**src/rtl/pll_seq_pkg.sv**
```systemverilog
// Shared definitions for the PLL lock sequencer: state encoding, default
// timing constants and the counter-width helper.
package pll_seq_pkg;

    typedef enum logic [2:0] {
        RST_PLL   = 3'd0,
        WAIT_LOCK = 3'd1,
        STABLE    = 3'd2,
        ENABLE    = 3'd3,
        RUN       = 3'd4,
        FAULT     = 3'd5
    } state_t;

    localparam int DEF_N_OUT            = 3;
    localparam int DEF_RST_HOLD_CYC     = 50;
    localparam int DEF_LOCK_TIMEOUT_CYC = 50000;
    localparam int DEF_LOCK_STABLE_CYC  = 1024;
    localparam int DEF_STAGGER_CYC      = 16;
    localparam int DEF_RETRY_MAX        = 3;

    // Width that holds every terminal count, including the value itself.
    function automatic int cnt_w(input int a, input int b, input int c, input int d);
        int w;
        w = 1;
        if ($clog2(a + 1) > w) w = $clog2(a + 1);
        if ($clog2(b + 1) > w) w = $clog2(b + 1);
        if ($clog2(c + 1) > w) w = $clog2(c + 1);
        if ($clog2(d + 1) > w) w = $clog2(d + 1);
        return w;
    endfunction

endpackage

```
**src/rtl/sync_2ff.sv**
```systemverilog
// Generic single-bit two-flop synchronizer for a level signal crossing into clk.
module sync_2ff #(
    parameter logic RST_VAL = 1'b0
) (
    input  logic clk,
    input  logic rst_n,
    input  logic d,
    output logic q
);

    logic meta_q;
    logic sync_q;

    always_ff @(posedge clk) begin
        if (!rst_n) begin
            meta_q <= RST_VAL;
            sync_q <= RST_VAL;
        end else begin
            meta_q <= d;
            sync_q <= meta_q;
        end
    end

    assign q = sync_q;

endmodule

```
**src/rtl/pll_lock_sequencer.sv**
```systemverilog
// PLL power-up/recovery sequencer: pulses the PLL reset, qualifies lock, then
// staggers the forwarded-clock enables; retries on timeout and faults when exhausted.
module pll_lock_sequencer
    import pll_seq_pkg::*;
#(
    parameter int N_OUT            = DEF_N_OUT,
    parameter int RST_HOLD_CYC     = DEF_RST_HOLD_CYC,
    parameter int LOCK_TIMEOUT_CYC = DEF_LOCK_TIMEOUT_CYC,
    parameter int LOCK_STABLE_CYC  = DEF_LOCK_STABLE_CYC,
    parameter int STAGGER_CYC      = DEF_STAGGER_CYC,
    parameter int RETRY_MAX        = DEF_RETRY_MAX
) (
    input  logic                               clk,
    input  logic                               rst_n,
    input  logic                               locked,
    input  logic                               restart,
    output logic                               pll_rst,
    output logic [N_OUT-1:0]                   out_en,
    output logic                               ready,
    output logic                               fault,
    output logic [$clog2(RETRY_MAX+1)-1:0]     retry_cnt,
    output logic [7:0]                         lock_loss_cnt
);

    localparam int RW    = $clog2(RETRY_MAX + 1);
    localparam int CNT_W = cnt_w(RST_HOLD_CYC, LOCK_TIMEOUT_CYC, LOCK_STABLE_CYC,
                                 (N_OUT - 1) * STAGGER_CYC);

    // The cycle that first sees locked_s in WAIT_LOCK counts as stable cycle one,
    // hence the -2 on the stability terminal count.
    localparam logic [CNT_W-1:0] HOLD_END    = CNT_W'(RST_HOLD_CYC);
    localparam logic [CNT_W-1:0] TIMEOUT_END = CNT_W'(LOCK_TIMEOUT_CYC - 1);
    localparam logic [CNT_W-1:0] STABLE_END  = CNT_W'(LOCK_STABLE_CYC - 2);
    localparam logic [CNT_W-1:0] ENABLE_END  = CNT_W'((N_OUT - 1) * STAGGER_CYC);
    localparam logic [RW-1:0]    RETRY_LIM   = RW'(RETRY_MAX);

    logic              locked_s;
    state_t            state_q, state_d;
    logic [CNT_W-1:0]  cnt_q, cnt_d;
    logic [RW-1:0]     retry_q, retry_d;
    logic [7:0]        lock_loss_q, lock_loss_d;
    logic              pll_rst_q, pll_rst_d;
    logic [N_OUT-1:0]  out_en_q, out_en_d;
    logic              ready_q, ready_d;
    logic              fault_q, fault_d;
    logic [N_OUT-1:0]  enable_mask;

    sync_2ff #(.RST_VAL(1'b0)) u_sync_locked (
        .clk   (clk),
        .rst_n (rst_n),
        .d     (locked),
        .q     (locked_s)
    );

    always_comb begin
        state_d     = state_q;
        cnt_d       = cnt_q + 1'b1;
        retry_d     = retry_q;
        lock_loss_d = lock_loss_q;
        if (restart) begin
            state_d = RST_PLL;
            cnt_d   = '0;
            retry_d = '0;
        end else begin
            unique case (state_q)
                RST_PLL: begin
                    if (cnt_q == HOLD_END) begin
                        state_d = WAIT_LOCK;
                        cnt_d   = '0;
                    end
                end
                WAIT_LOCK: begin
                    if (locked_s) begin
                        state_d = STABLE;
                        cnt_d   = '0;
                    end else if (cnt_q == TIMEOUT_END) begin
                        cnt_d = '0;
                        if (retry_q == RETRY_LIM) begin
                            state_d = FAULT;
                        end else begin
                            state_d = RST_PLL;
                            retry_d = retry_q + 1'b1;
                        end
                    end
                end
                STABLE: begin
                    if (!locked_s) begin
                        state_d = WAIT_LOCK;
                        cnt_d   = '0;
                    end else if (cnt_q == STABLE_END) begin
                        state_d = ENABLE;
                        cnt_d   = '0;
                    end
                end
                ENABLE, RUN: begin
                    if (!locked_s) begin
                        state_d = RST_PLL;
                        cnt_d   = '0;
                        if (lock_loss_q != 8'hFF) lock_loss_d = lock_loss_q + 8'd1;
                    end else if (state_q == RUN) begin
                        cnt_d = '0;
                    end else if (cnt_q == ENABLE_END) begin
                        state_d = RUN;
                        cnt_d   = '0;
                        retry_d = '0;
                    end
                end
                FAULT: begin
                    cnt_d = '0;
                end
                default: begin
                    state_d = RST_PLL;
                    cnt_d   = '0;
                end
            endcase
        end
    end

    // Bit gi of the stagger mask turns on once gi*STAGGER_CYC cycles have elapsed in ENABLE.
    genvar gi;
    generate
        for (gi = 0; gi < N_OUT; gi++) begin : g_stagger
            assign enable_mask[gi] = (32'(cnt_d) >= 32'(gi * STAGGER_CYC));
        end
    endgenerate

    always_comb begin
        pll_rst_d = (state_d == RST_PLL) || (state_d == FAULT);
        fault_d   = (state_d == FAULT);
        ready_d   = (state_d == RUN);
        out_en_d  = '0;
        if (state_d == RUN) begin
            out_en_d = '1;
        end else if (state_d == ENABLE) begin
            out_en_d = enable_mask;
        end
    end

    always_ff @(posedge clk) begin
        if (!rst_n) begin
            state_q     <= RST_PLL;
            cnt_q       <= '0;
            retry_q     <= '0;
            lock_loss_q <= '0;
            pll_rst_q   <= 1'b1;
            out_en_q    <= '0;
            ready_q     <= 1'b0;
            fault_q     <= 1'b0;
        end else begin
            state_q     <= state_d;
            cnt_q       <= cnt_d;
            retry_q     <= retry_d;
            lock_loss_q <= lock_loss_d;
            pll_rst_q   <= pll_rst_d;
            out_en_q    <= out_en_d;
            ready_q     <= ready_d;
            fault_q     <= fault_d;
        end
    end

    assign pll_rst       = pll_rst_q;
    assign out_en        = out_en_q;
    assign ready         = ready_q;
    assign fault         = fault_q;
    assign retry_cnt     = retry_q;
    assign lock_loss_cnt = lock_loss_q;

endmodule

```
**config.mk**
```make
export PLATFORM = asap7
export DESIGN_NAME = pll_lock_sequencer
export DESIGN_NICKNAME = d
export VERILOG_FILES = /design/src/rtl/pll_seq_pkg.sv /design/src/rtl/sync_2ff.sv /design/src/rtl/pll_lock_sequencer.sv
export SDC_FILE = /design/constraint.sdc
export NUM_CORES = 1
export LEC_CHECK = 0
export BUFFER_PORTS_ARGS = -buffer_cell BUFx4_ASAP7_75t_R
export CORE_UTILIZATION = 25
export CORNER = BC
export DETAILED_ROUTE_END_ITERATION = 6
export PLACE_DENSITY = 0.41
export RECOVER_POWER = 100
export SYNTH_ARGS = -nofsm -noshare
export SYNTH_HDL_FRONTEND = slang
export SYNTH_SLANG_ARGS = --single-unit
```
**constraint.sdc**
```tcl
# times in ps, capacitances in fF
create_clock -name clk -period 480 [get_ports clk]
set_clock_uncertainty 5 [all_clocks]
set_input_delay 24 -clock clk [delete_from_list [all_inputs] [get_ports clk]]
set_output_delay 24 -clock clk [all_outputs]
set_load 5 [all_outputs]
```
==> impl_metrics.env, run 1 <==
export IMPL_finish_cell_count_without_fillers=341
export IMPL_cts_sink_count=37
export IMPL_max_slew_worst_pin_slew_ps=85.7
export IMPL_route_antenna_remaining_nets=0
export IMPL_final_min_period_over_clock_period=0.601
export IMPL_end_kind="register"
export IMPL_syn_avg_cell_area_um2=0.124
export IMPL_status="finished clean"
export IMPL_num_nets_final=264
export IMPL_pwr_density_cell_mw_per_mm2=6140
export IMPL_worstSetupPathType="reg2reg"
export IMPL_yosys_area_top_type_share=0.356
export IMPL_post_synth_instance_area_um2=30.3
export IMPL_area_growth_pct=14.2
export IMPL_grt_first_pass_wirelength_um=917
export IMPL_numPortBuffers=19
export IMPL_globalRoute_totalOverflow=0
export IMPL_setup_tns_ps=0
export IMPL_worst_skew_pair_late_latency_ps=42
export IMPL_hold_violations=0
export IMPL_cts_buffers_inserted=5
export IMPL_postSynth_topFlopCell="DFFHQNx1_ASAP7_75t_R"
export IMPL_detailed_routing_iterations_pass_1=4
export IMPL_smallest_setup_slack_after_layout_ps=191
export IMPL_ys_warn_count=1
export IMPL_launching_element_of_the_worst_setup_path="cnt_q[1]$_SDFF_PN0_"
export IMPL_top_level_ports=20
export IMPL_register_bit_count_reported_by_yosys=37
export IMPL_post_route_drc_count=0
export IMPL_total_power_mw=0.213
export IMPL_cts_tree="built"
export IMPL_clockRootBuffer="BUFx4_ASAP7_75t_R"
export IMPL_dieArea_um2=169
export IMPL_routed_wl_m3_um=255
export IMPL_worst_hold_slack_ps=0.927
export IMPL_max_freq_mhz=3460
export IMPL_via_count_normalized_by_instance_count=5.96
export IMPL_start_kind="register"
export IMPL_cp_data_required_time_ps=506
export IMPL_layout_drive_gt1_share=0.268
export IMPL_die_boundary_height_um=13.0
export IMPL_postRouteWirelength_um=548
export IMPL_power_static_leakage_nw=21.2
export IMPL_final_cell_area_um2=34.6
export IMPL_diodes=0
export IMPL_synth_area_top_cells="DFFHQNx1_ASAP7_75t_R (36%), NAND2x1_ASAP7_75t_R (7.8%), AND3x1_ASAP7_75t_R (5.8%), INVx1_ASAP7_75t_R (4.9%), OR5x1_ASAP7_75t_R (4.2%)"
export IMPL_clk_pin_slew_worst_paths_ps=17
export IMPL_worst_path_arrival_time_ps=315
export IMPL_synth_most_common_cell="DFFHQNx1_ASAP7_75t_R"
export IMPL_detailed_place_area_um2=33.6
export IMPL_ys_top_cells_by_count="DFFHQNx1_ASAP7_75t_R (37), INVx1_ASAP7_75t_R (34), NAND2x1_ASAP7_75t_R (27)"
export IMPL_htree_levels=2
export IMPL_die_w_um=13.0
export IMPL_placed_cells_incl_taps=332
export IMPL_pre_cts_ws_ps=194
export IMPL_initial_utilization=0.256
export IMPL_placeableCoreArea_um2=118
export IMPL_grt_util_all_layers=0.0417
export IMPL_vias=2033
export IMPL_critical_path_max_fanout=9
export IMPL_slew_viol_final=0
export IMPL_hold_wc_startpoint="rst_n"
export IMPL_maxCapViolCount=0
export IMPL_avgRoutedWirePerCell_um=1.61
export IMPL_fp_row_count=40
export IMPL_dp_final_hpwl_um=421
export IMPL_synth_area_leader_cell="DFFHQNx1_ASAP7_75t_R"
export IMPL_fin_crit_ps=289
export IMPL_sequential_area_share_after_synthesis=0.356
export IMPL_post_synthesis_net_count=248
export IMPL_rsz_0062_raised_after_global_routing="false"
export IMPL_max_vdd_ir_drop_v=0.00166
export IMPL_timing_max_slew_rel_slack=0.732
export IMPL_ctsLongestPathBuffers=2
export IMPL_drt_initial_drc_count=33
export IMPL_syn_inst=244
export IMPL_route_layer_m2_wl_um=246
export IMPL_finalSetupViolations=0
export IMPL_worst_r2r_startpoint="cnt_q[1]$_SDFF_PN0_"
export IMPL_dr_wl_m4_um=32
export IMPL_vias_in_the_first_global_route=1937
export IMPL_finish_utilization=0.293
export IMPL_grt_max_degree=17
export IMPL_yosys_cell_types_count=32
export IMPL_synthArstFlopShare=0
export IMPL_min_delay_path_class="in2reg"
export IMPL_globalplace_congestion=0.557
-- flip-flops by register name (all words and copies together), names as in the netlist --
| name | cells |
|---|---|
| lock_loss_cnt | 8 |
| out_en | 3 |
| cnt_q | 16 |
| u_sync_locked.meta_q | 1 |
| ready | 1 |
| fault | 1 |
| retry_cnt | 2 |
| state_q | 3 |
| pll_rst | 1 |
| u_sync_locked.q | 1 |
-- cells by family (layout without fill, tap and decap cells) --
logic type             Yosys count  in the layout  share of synthesized area
AO/OA/AOI/OAI                   29             29                      0.135
buffers and inverters           45             62                     0.0808
AND/OR/NAND/NOR                127            127                      0.396
flip-flops                      37             37                      0.356
XOR/XNOR                         6              6                     0.0322
-- layout make-up --
cell class / count / area (µm²)
clock buffers: 8 / 0.977
fillers: 565 / 83.7
inverters: 34 / 1.49
multi-input cells: 162 / 17.1
flip-flops and latches: 37 / 10.8
well taps: 80 / 2.33
repair buffers: 20 / 1.98
-- routing by layer --
layer  GRT usage  share of wire
M2         0.101           0.45
M3        0.0765           0.47
M4        0.0124          0.058
M5        0.0143          0.026
M6             0              0
M7             0              0
-- worst paths after layout --
kind              slack, ps                             to  depth (start not counted)
setup reg to reg        191           out_en[2]$_SDFF_PN0_                          6
hold / removal          0.9  lock_loss_cnt[0]$_SDFFE_PN0P_                          2
hold reg to reg          29     u_sync_locked.q$_SDFF_PN0_                          1
setup / recovery        191           out_en[2]$_SDFF_PN0_                          6
-- layout by cell type, fill, tap and decap left out, drive strengths merged --
cell     n
OA21     3
OA33     2
INV     34
NAND3    1
AOI22    3
OAI21    7
DFFHQN  37
NAND2   27
AND2    13
NOR3     2
AO21     4
NOR2     8
AND4     7
OA31     2
AND3    20
AOI21    1
AND5     3
AOI211   1
BUF     28
XOR2     1
OR5     11
OA211    2
AO31     1
OR2     11
XNOR2    5
OR3     13
AO211    3
OR4     11
-- power by group --
part / leakage (nW) / switching [mW] / internal, mW
registers: 6.05 / 0.00121 / 0.116
logic: 14.4 / 0.00342 / 0.00258
clock network: 0.783 / 0.0403 / 0.0489
-- worst max-delay path, cell delays in order (launching register included) --
cell and delay, ps:
DFFHQNx1_ASAP7_75t_R 60, OR5x1_ASAP7_75t_R 54, OR4x1_ASAP7_75t_R 45, OR5x1_ASAP7_75t_R 46, XNOR2x1_ASAP7_75t_R 21, OA33x2_ASAP7_75t_R 33, AOI22x1_ASAP7_75t_R 12
-- timing repair --
| item | 4_1_cts | 5_1_grt |
|---|---|---|
| setup buffers | 0 | 0 |
| endpoints found under the hold margin | 1 | 0 |
| hold buffers | 1 | 0 |
| resized for setup | 0 | 0 |
Power figures use the tool's default switching activity.
==> run 2, diff against run 1 <==
ABC_AREA = 1   (was not set)
PLACE_DENSITY = 0.42   (was 0.41)
clock period = 250 ps   (was 480 ps; I/O delays follow)
==> run 2 against run 1 <==
  * Fmax up 23%
  * Final cell count is 30% higher
  * Non-clock buffer count grew 18
  * Synthesized cell count grew 29%
  * Register-to-register slack worse by 180 ps
  * Cell area rose by 25%
  * Flip-flop and latch count stayed put
  * Global-route usage increased by 0.25 points
  * Routed wire length grew 21%
  * Sequential share of layout area shrank 6.3 points
  * Critical endpoint unchanged
  * Largest cell class unchanged
  * Highest routed layer unchanged
==> impl_metrics.env, run 2 <==
export IMPL_status="finished clean"
export IMPL_pwr_density_cell_mw_per_mm2=10200
export IMPL_power_static_leakage_nw=28.8
export IMPL_vias_in_the_first_global_route=2392
export IMPL_maxCapViolCount=0
export IMPL_seqPwrFrac=0.506
export IMPL_final_min_period_over_clock_period=0.935
export IMPL_placed_cells_incl_taps=432
export IMPL_syn_avg_cell_area_um2=0.115
export IMPL_synth_area_top_cells="DFFHQNx1_ASAP7_75t_R (30%), NAND2x1_ASAP7_75t_R (13%), NOR2x1_ASAP7_75t_R (12%), INVx1_ASAP7_75t_R (5.5%), OAI21x1_ASAP7_75t_R (5.5%)"
export IMPL_total_power_mw=0.442
export IMPL_worstSetupPathType="reg2reg"
export IMPL_clockRootBuffer="BUFx4_ASAP7_75t_R"
export IMPL_max_slew_worst_pin_slew_ps=79.0
export IMPL_vias=2493
export IMPL_postSynth_topFlopCell="DFFHQNx1_ASAP7_75t_R"
export IMPL_via_count_normalized_by_instance_count=5.60
export IMPL_grt_util_all_layers=0.0442
export IMPL_cts_buffers_inserted=5
export IMPL_register_bit_count_reported_by_yosys=37
export IMPL_numPortBuffers=19
export IMPL_placeableCoreArea_um2=142
export IMPL_synthArstFlopShare=0
export IMPL_post_synth_instance_area_um2=36.3
export IMPL_worst_skew_pair_late_latency_ps=43
export IMPL_die_w_um=14.0
export IMPL_largest_register="cnt_q"
export IMPL_worst_hold_slack_ps=5.65
export IMPL_most_common_layout_cells="NAND2x1_ASAP7_75t_R (56), NOR2x1_ASAP7_75t_R (51), INVx1_ASAP7_75t_R (47)"
export IMPL_hold_violations=0
export IMPL_setup_tns_ps=0
export IMPL_final_cell_area_um2=43.4
export IMPL_cts_tree="built"
export IMPL_drt_initial_drc_count=36
export IMPL_detailed_place_area_um2=41.9
export IMPL_ys_warn_count=1
export IMPL_max_freq_mhz=4280
export IMPL_ctsLongestPathBuffers=2
export IMPL_detailed_routing_iterations_pass_1=3
export IMPL_die_boundary_height_um=14.0
export IMPL_end_kind="register"
export IMPL_power_clock_fraction=0.453
export IMPL_power_frac_comb=0.041
export IMPL_num_nets_final=360
export IMPL_synth_most_common_cell="NAND2x1_ASAP7_75t_R"
export IMPL_dp_final_hpwl_um=556
export IMPL_area_growth_pct=19.8
export IMPL_grt_first_pass_wirelength_um=1120
export IMPL_sw_frac_of_total=0.238
export IMPL_initial_utilization=0.255
export IMPL_clk_pin_slew_worst_paths_ps=20
export IMPL_largest_register_ffs=16
export IMPL_avgRoutedWirePerCell_um=1.49
export IMPL_grt_max_degree=23
export IMPL_pre_cts_ws_ps=16.1
export IMPL_smallest_setup_slack_after_layout_ps=16.3
export IMPL_min_delay_path_class="in2reg"
export IMPL_route_antenna_remaining_nets=0
export IMPL_yosys_cell_types_count=22
export IMPL_fin_crit_ps=234
export IMPL_rsz_0062_raised_after_global_routing="false"
export IMPL_ys_top_cells_by_count="NAND2x1_ASAP7_75t_R (54), NOR2x1_ASAP7_75t_R (51), INVx1_ASAP7_75t_R (46)"
export IMPL_slew_viol_final=0
export IMPL_htree_levels=2
export IMPL_netSwitchingPower_mw=0.105
export IMPL_top_level_ports=20
export IMPL_cts_repair_resize_count=0
export IMPL_globalRoute_totalOverflow=0
export IMPL_start_kind="register"
export IMPL_cp_data_required_time_ps=288
export IMPL_post_synthesis_net_count=318
export IMPL_worst_path_arrival_time_ps=272
export IMPL_max_vdd_ir_drop_v=0.00391
export IMPL_timing_max_slew_rel_slack=0.753
export IMPL_post_route_drc_count=0
export IMPL_diodes=0
export IMPL_dieArea_um2=197
export IMPL_finish_cell_count_without_fillers=445
export IMPL_p_int_mw=0.337
export IMPL_fp_row_count=44
export IMPL_mostFrequentLayoutCell="NAND2x1_ASAP7_75t_R"
export IMPL_syn_inst=314
export IMPL_globalplace_congestion=0.514
export IMPL_layout_drive_gt1_share=0.258
export IMPL_postRouteWirelength_um=664
export IMPL_finalSetupViolations=0
export IMPL_cts_sink_count=37
export IMPL_sequential_area_share_after_synthesis=0.298
export IMPL_synth_area_leader_cell="DFFHQNx1_ASAP7_75t_R"
export IMPL_critical_path_max_fanout=4
export IMPL_yosys_area_top_type_share=0.298
export IMPL_finish_utilization=0.305
run 2: area by class of cell:
cell class              instances  area (µm²)
flip-flops and latches         37        10.8
inverters                      50        2.23
clock buffers                   6       0.948
multi-input cells             224        22.9
clock inverters                 2       0.423
well taps                      88        2.57
repair buffers                 38        3.60
fillers                       715        99.0
run 2: kinds of logic after synthesis:
kind of cell	count (synthesis)	share of synthesized area
and+or+nand+nor	172	0.468
AOI/OAI and AO/OA	47	0.144
DFF	37	0.298
buffers and inverters	53	0.0684
xor gates and xnor gates	5	0.0221
run 2: power by group through the flow:
| stage | clock [mW] | sequential, mW | combinational (mW) |
|---|---|---|---|
| 2_1_floorplan | 0 | 0.233 | 0.0126 |
| 5_1_grt | 0.211 | 0.224 | 0.0192 |
| 3_5_place_dp | 0 | 0.233 | 0.0170 |
| 6_report | 0.200 | 0.224 | 0.0181 |
| 3_3_place_gp | 0 | 0.233 | 0.0171 |
| 4_1_cts | 0.204 | 0.224 | 0.0187 |
run 2: layer usage:
metal	GRT usage	routed length (µm)	vias up	share of wire
M4	0.00931	23	20	0.035
M3	0.0844	305	61	0.46
M5	0.0144	20	0	0.030
M7	0	0	-	0
M6	0	0	0	0
M2	0.107	316	1345	0.48
M1	-	-	1067	-
run 2: path summary, 6_finish.rpt:
path / cells after the start / slack, ps / startpoint / to
worst min register to register: 1 / 30 / u_sync_locked.meta_q$_SDFF_PN0_ / u_sync_locked.q$_SDFF_PN0_
worst max-delay path: 11 / 16 / cnt_q[0]$_SDFF_PN0_ / out_en[2]$_SDFF_PN0_
worst max register to register: 11 / 16 / cnt_q[0]$_SDFF_PN0_ / out_en[2]$_SDFF_PN0_
worst min-delay path: 5 / 6 / restart / pll_rst$_SDFF_PN1_
run 2: critical path: stages, from the launching register on:
cell and delay (ps):
DFFHQNx1_ASAP7_75t_R 53, NAND2x1_ASAP7_75t_R 21, NOR2x1_ASAP7_75t_R 17, NAND3x1_ASAP7_75t_R 15, OAI21x1_ASAP7_75t_R 15, BUFx2_ASAP7_75t_R 20, NAND2x1_ASAP7_75t_R 17, NOR2x2_ASAP7_75t_R 19
NAND2x2_ASAP7_75t_R 16, NOR2x2_ASAP7_75t_R 12, NOR2x2_ASAP7_75t_R 15, AOI21x1_ASAP7_75t_R 8
run 2: timing repair:
item / CTS / global route
hold endpoints to repair: 19 / 0
setup buffers: 0 / 0
hold buffers: 5 / 0
==> run 3, diff against run 2 <==
HOLD_SLACK_MARGIN = 10.0   (was not set)
==> run 3 against run 2 <==
  * Critical endpoint is now out_en[1]$_SDFF_PN0_
  * Count of clock-buffer cells in the layout did not move
  * Cell area rose by 0.57%
  * Critical path depth rose by 1
  * Largest cell class unchanged
==> impl_metrics.env, run 3 (synthesized netlist as in run 2, its figures left out) <==
export IMPL_power_static_leakage_nw=28.9
export IMPL_htree_levels=2
export IMPL_largest_register="cnt_q"
export IMPL_min_delay_path_class="in2reg"
export IMPL_dieArea_um2=197
export IMPL_timing_max_slew_rel_slack=0.771
export IMPL_cts_tree="built"
export IMPL_numPortBuffers=19
export IMPL_worst_path_arrival_time_ps=264
export IMPL_status="finished clean"
export IMPL_end_kind="register"
export IMPL_final_min_period_over_clock_period=0.935
export IMPL_avgRoutedWirePerCell_um=1.51
export IMPL_max_freq_mhz=4280
export IMPL_launching_element_of_the_worst_setup_path="cnt_q[0]$_SDFF_PN0_"
export IMPL_hold_violations=0
export IMPL_area_growth_pct=20.5
export IMPL_maxCapViolCount=0
export IMPL_fp_row_count=44
export IMPL_hold_wc_startpoint="restart"
export IMPL_worst_r2r_startpoint="cnt_q[0]$_SDFF_PN0_"
export IMPL_grt_util_all_layers=0.0453
export IMPL_nFillCells=719
export IMPL_critical_path_slowest_cell="DFFHQNx1_ASAP7_75t_R"
export IMPL_mostFrequentLayoutCell="NAND2x1_ASAP7_75t_R"
export IMPL_clk_pin_slew_worst_paths_ps=20
export IMPL_route_layer_m2_wl_um=320
export IMPL_post_cts_setup_buffers=0
export IMPL_post_route_drc_count=0
export IMPL_seqPwrFrac=0.505
export IMPL_slew_viol_final=0
export IMPL_via_count_normalized_by_instance_count=5.60
export IMPL_rsz_0062_raised_after_global_routing="false"
export IMPL_cts_buffers_inserted=5
export IMPL_worstSetupPathType="reg2reg"
export IMPL_smallest_setup_slack_after_layout_ps=16.3
export IMPL_grt_max_degree=17
export IMPL_top_level_ports=20
export IMPL_clockRootBuffer="BUFx4_ASAP7_75t_R"
export IMPL_route_antenna_remaining_nets=0
export IMPL_cts_sink_count=37
export IMPL_worst_hold_slack_ps=13.7
export IMPL_cells_along_the_critical_path="INVx1, NOR2x1, NAND2x1, NOR2x1, AOI21x1, NOR2x1, NAND3x2, BUFx6f, NAND2x1, NAND2x1, NOR2x1, AOI21x1"
export IMPL_drt_initial_drc_count=47
export IMPL_layout_drive_gt1_share=0.264
export IMPL_max_slew_worst_pin_slew_ps=73.4
export IMPL_dr_wl_m4_um=24
export IMPL_register_area_um2=10.8
export IMPL_vias_in_the_first_global_route=2406
export IMPL_most_common_layout_cells="NAND2x1_ASAP7_75t_R (56), NOR2x1_ASAP7_75t_R (51), INVx1_ASAP7_75t_R (47)"
export IMPL_critical_path_max_stage_delay_ps=53
export IMPL_initial_utilization=0.255
export IMPL_setup_tns_ps=0
export IMPL_dp_final_hpwl_um=556
export IMPL_pre_cts_ws_ps=16.1
export IMPL_netSwitchingPower_mw=0.105
export IMPL_postRouteWirelength_um=678
export IMPL_p_int_mw=0.338
export IMPL_diodes=0
export IMPL_postCtsHoldBufs=8
export IMPL_die_boundary_height_um=14.0
export IMPL_routed_wl_m3_um=313
export IMPL_die_w_um=14.0
export IMPL_largest_register_ffs=16
export IMPL_ctsLongestPathBuffers=2
export IMPL_multi_input_comb_area_um2=22.9
export IMPL_grt_first_pass_wirelength_um=1140
export IMPL_critical_path_max_fanout=9
export IMPL_power_frac_comb=0.044
export IMPL_max_vdd_ir_drop_v=0.00390
export IMPL_placeableCoreArea_um2=142
export IMPL_pwr_density_cell_mw_per_mm2=10100
export IMPL_sw_frac_of_total=0.237
export IMPL_globalplace_congestion=0.514
export IMPL_num_nets_final=363
export IMPL_vias=2507
export IMPL_detailed_routing_iterations_pass_1=3
export IMPL_cp_data_required_time_ps=280
export IMPL_start_kind="register"
export IMPL_worst_skew_pair_late_latency_ps=43
export IMPL_crit_top_cell="NOR2x1_ASAP7_75t_R"
export IMPL_globalRoute_totalOverflow=0
export IMPL_fin_crit_ps=234
export IMPL_cts_repair_resize_count=0
export IMPL_power_clock_fraction=0.451
export IMPL_finalSetupViolations=0
==> run 3: cell types whose count changed in the layout (fill, tap and decap cells not counted), sizes merged <==
cell and change:
BUF +3
==> run 3: area by class of cell <==
type | instances | area share
inverters | 50 | 0.0511
clock buffers | 6 | 0.0217
multi-input cells | 224 | 0.524
repair buffers | 41 | 0.0881
flip-flops and latches | 37 | 0.247
clock inverters | 2 | 0.00968
well taps | 88 | 0.0587
==> run 3: metrics by stage <==
step	area (µm²)	cells	utilization	power (mW)
after global routing	43.7	448	0.307	0.456
after global placement	41.9	432	0.294	0.250
after detailed placement	41.9	432	0.294	0.250
after CTS	43.8	448	0.308	0.448
final	43.7	448	0.307	0.443
after floorplan	36.3	314	-	0.246
==> run 3: worst paths after layout <==
check                                       end  slack, ps  cells past startpoint
hold / removal    lock_loss_cnt[7]$_SDFFE_PN0P_         14                      6
setup reg to reg           out_en[1]$_SDFF_PN0_         16                     12
setup / recovery           out_en[1]$_SDFF_PN0_         16                     12
hold reg to reg      u_sync_locked.q$_SDFF_PN0_         29                      1
==> run 3: metal layers <==
metal / part of all wire / vias up / global-route usage
M1: - / 1073 / -
M2: 0.47 / 1348 / 0.110
M3: 0.46 / 66 / 0.0865
M4: 0.035 / 20 / 0.00931
M5: 0.028 / 0 / 0.0144
M6: 0 / 0 / 0
M7: 0 / - / 0
==> run 3: power groups by stage <==
| stage | combinational, mW | clock (mW) | sequential, mW |
|---|---|---|---|
| final | 0.0194 | 0.200 | 0.224 |
| after global routing | 0.0207 | 0.211 | 0.224 |
| after CTS | 0.0200 | 0.204 | 0.224 |
| after detailed placement | 0.0170 | 0 | 0.233 |
| after global placement | 0.0171 | 0 | 0.233 |
| after floorplan | 0.0126 | 0 | 0.233 |
==> run 3: worst max-delay path, delay by kind of cell, from the launching register on <==
family | cells | cell delay, ps
simple gates | 8 | 107
flops | 1 | 53
buf+inv | 2 | 38
compound gates | 2 | 21
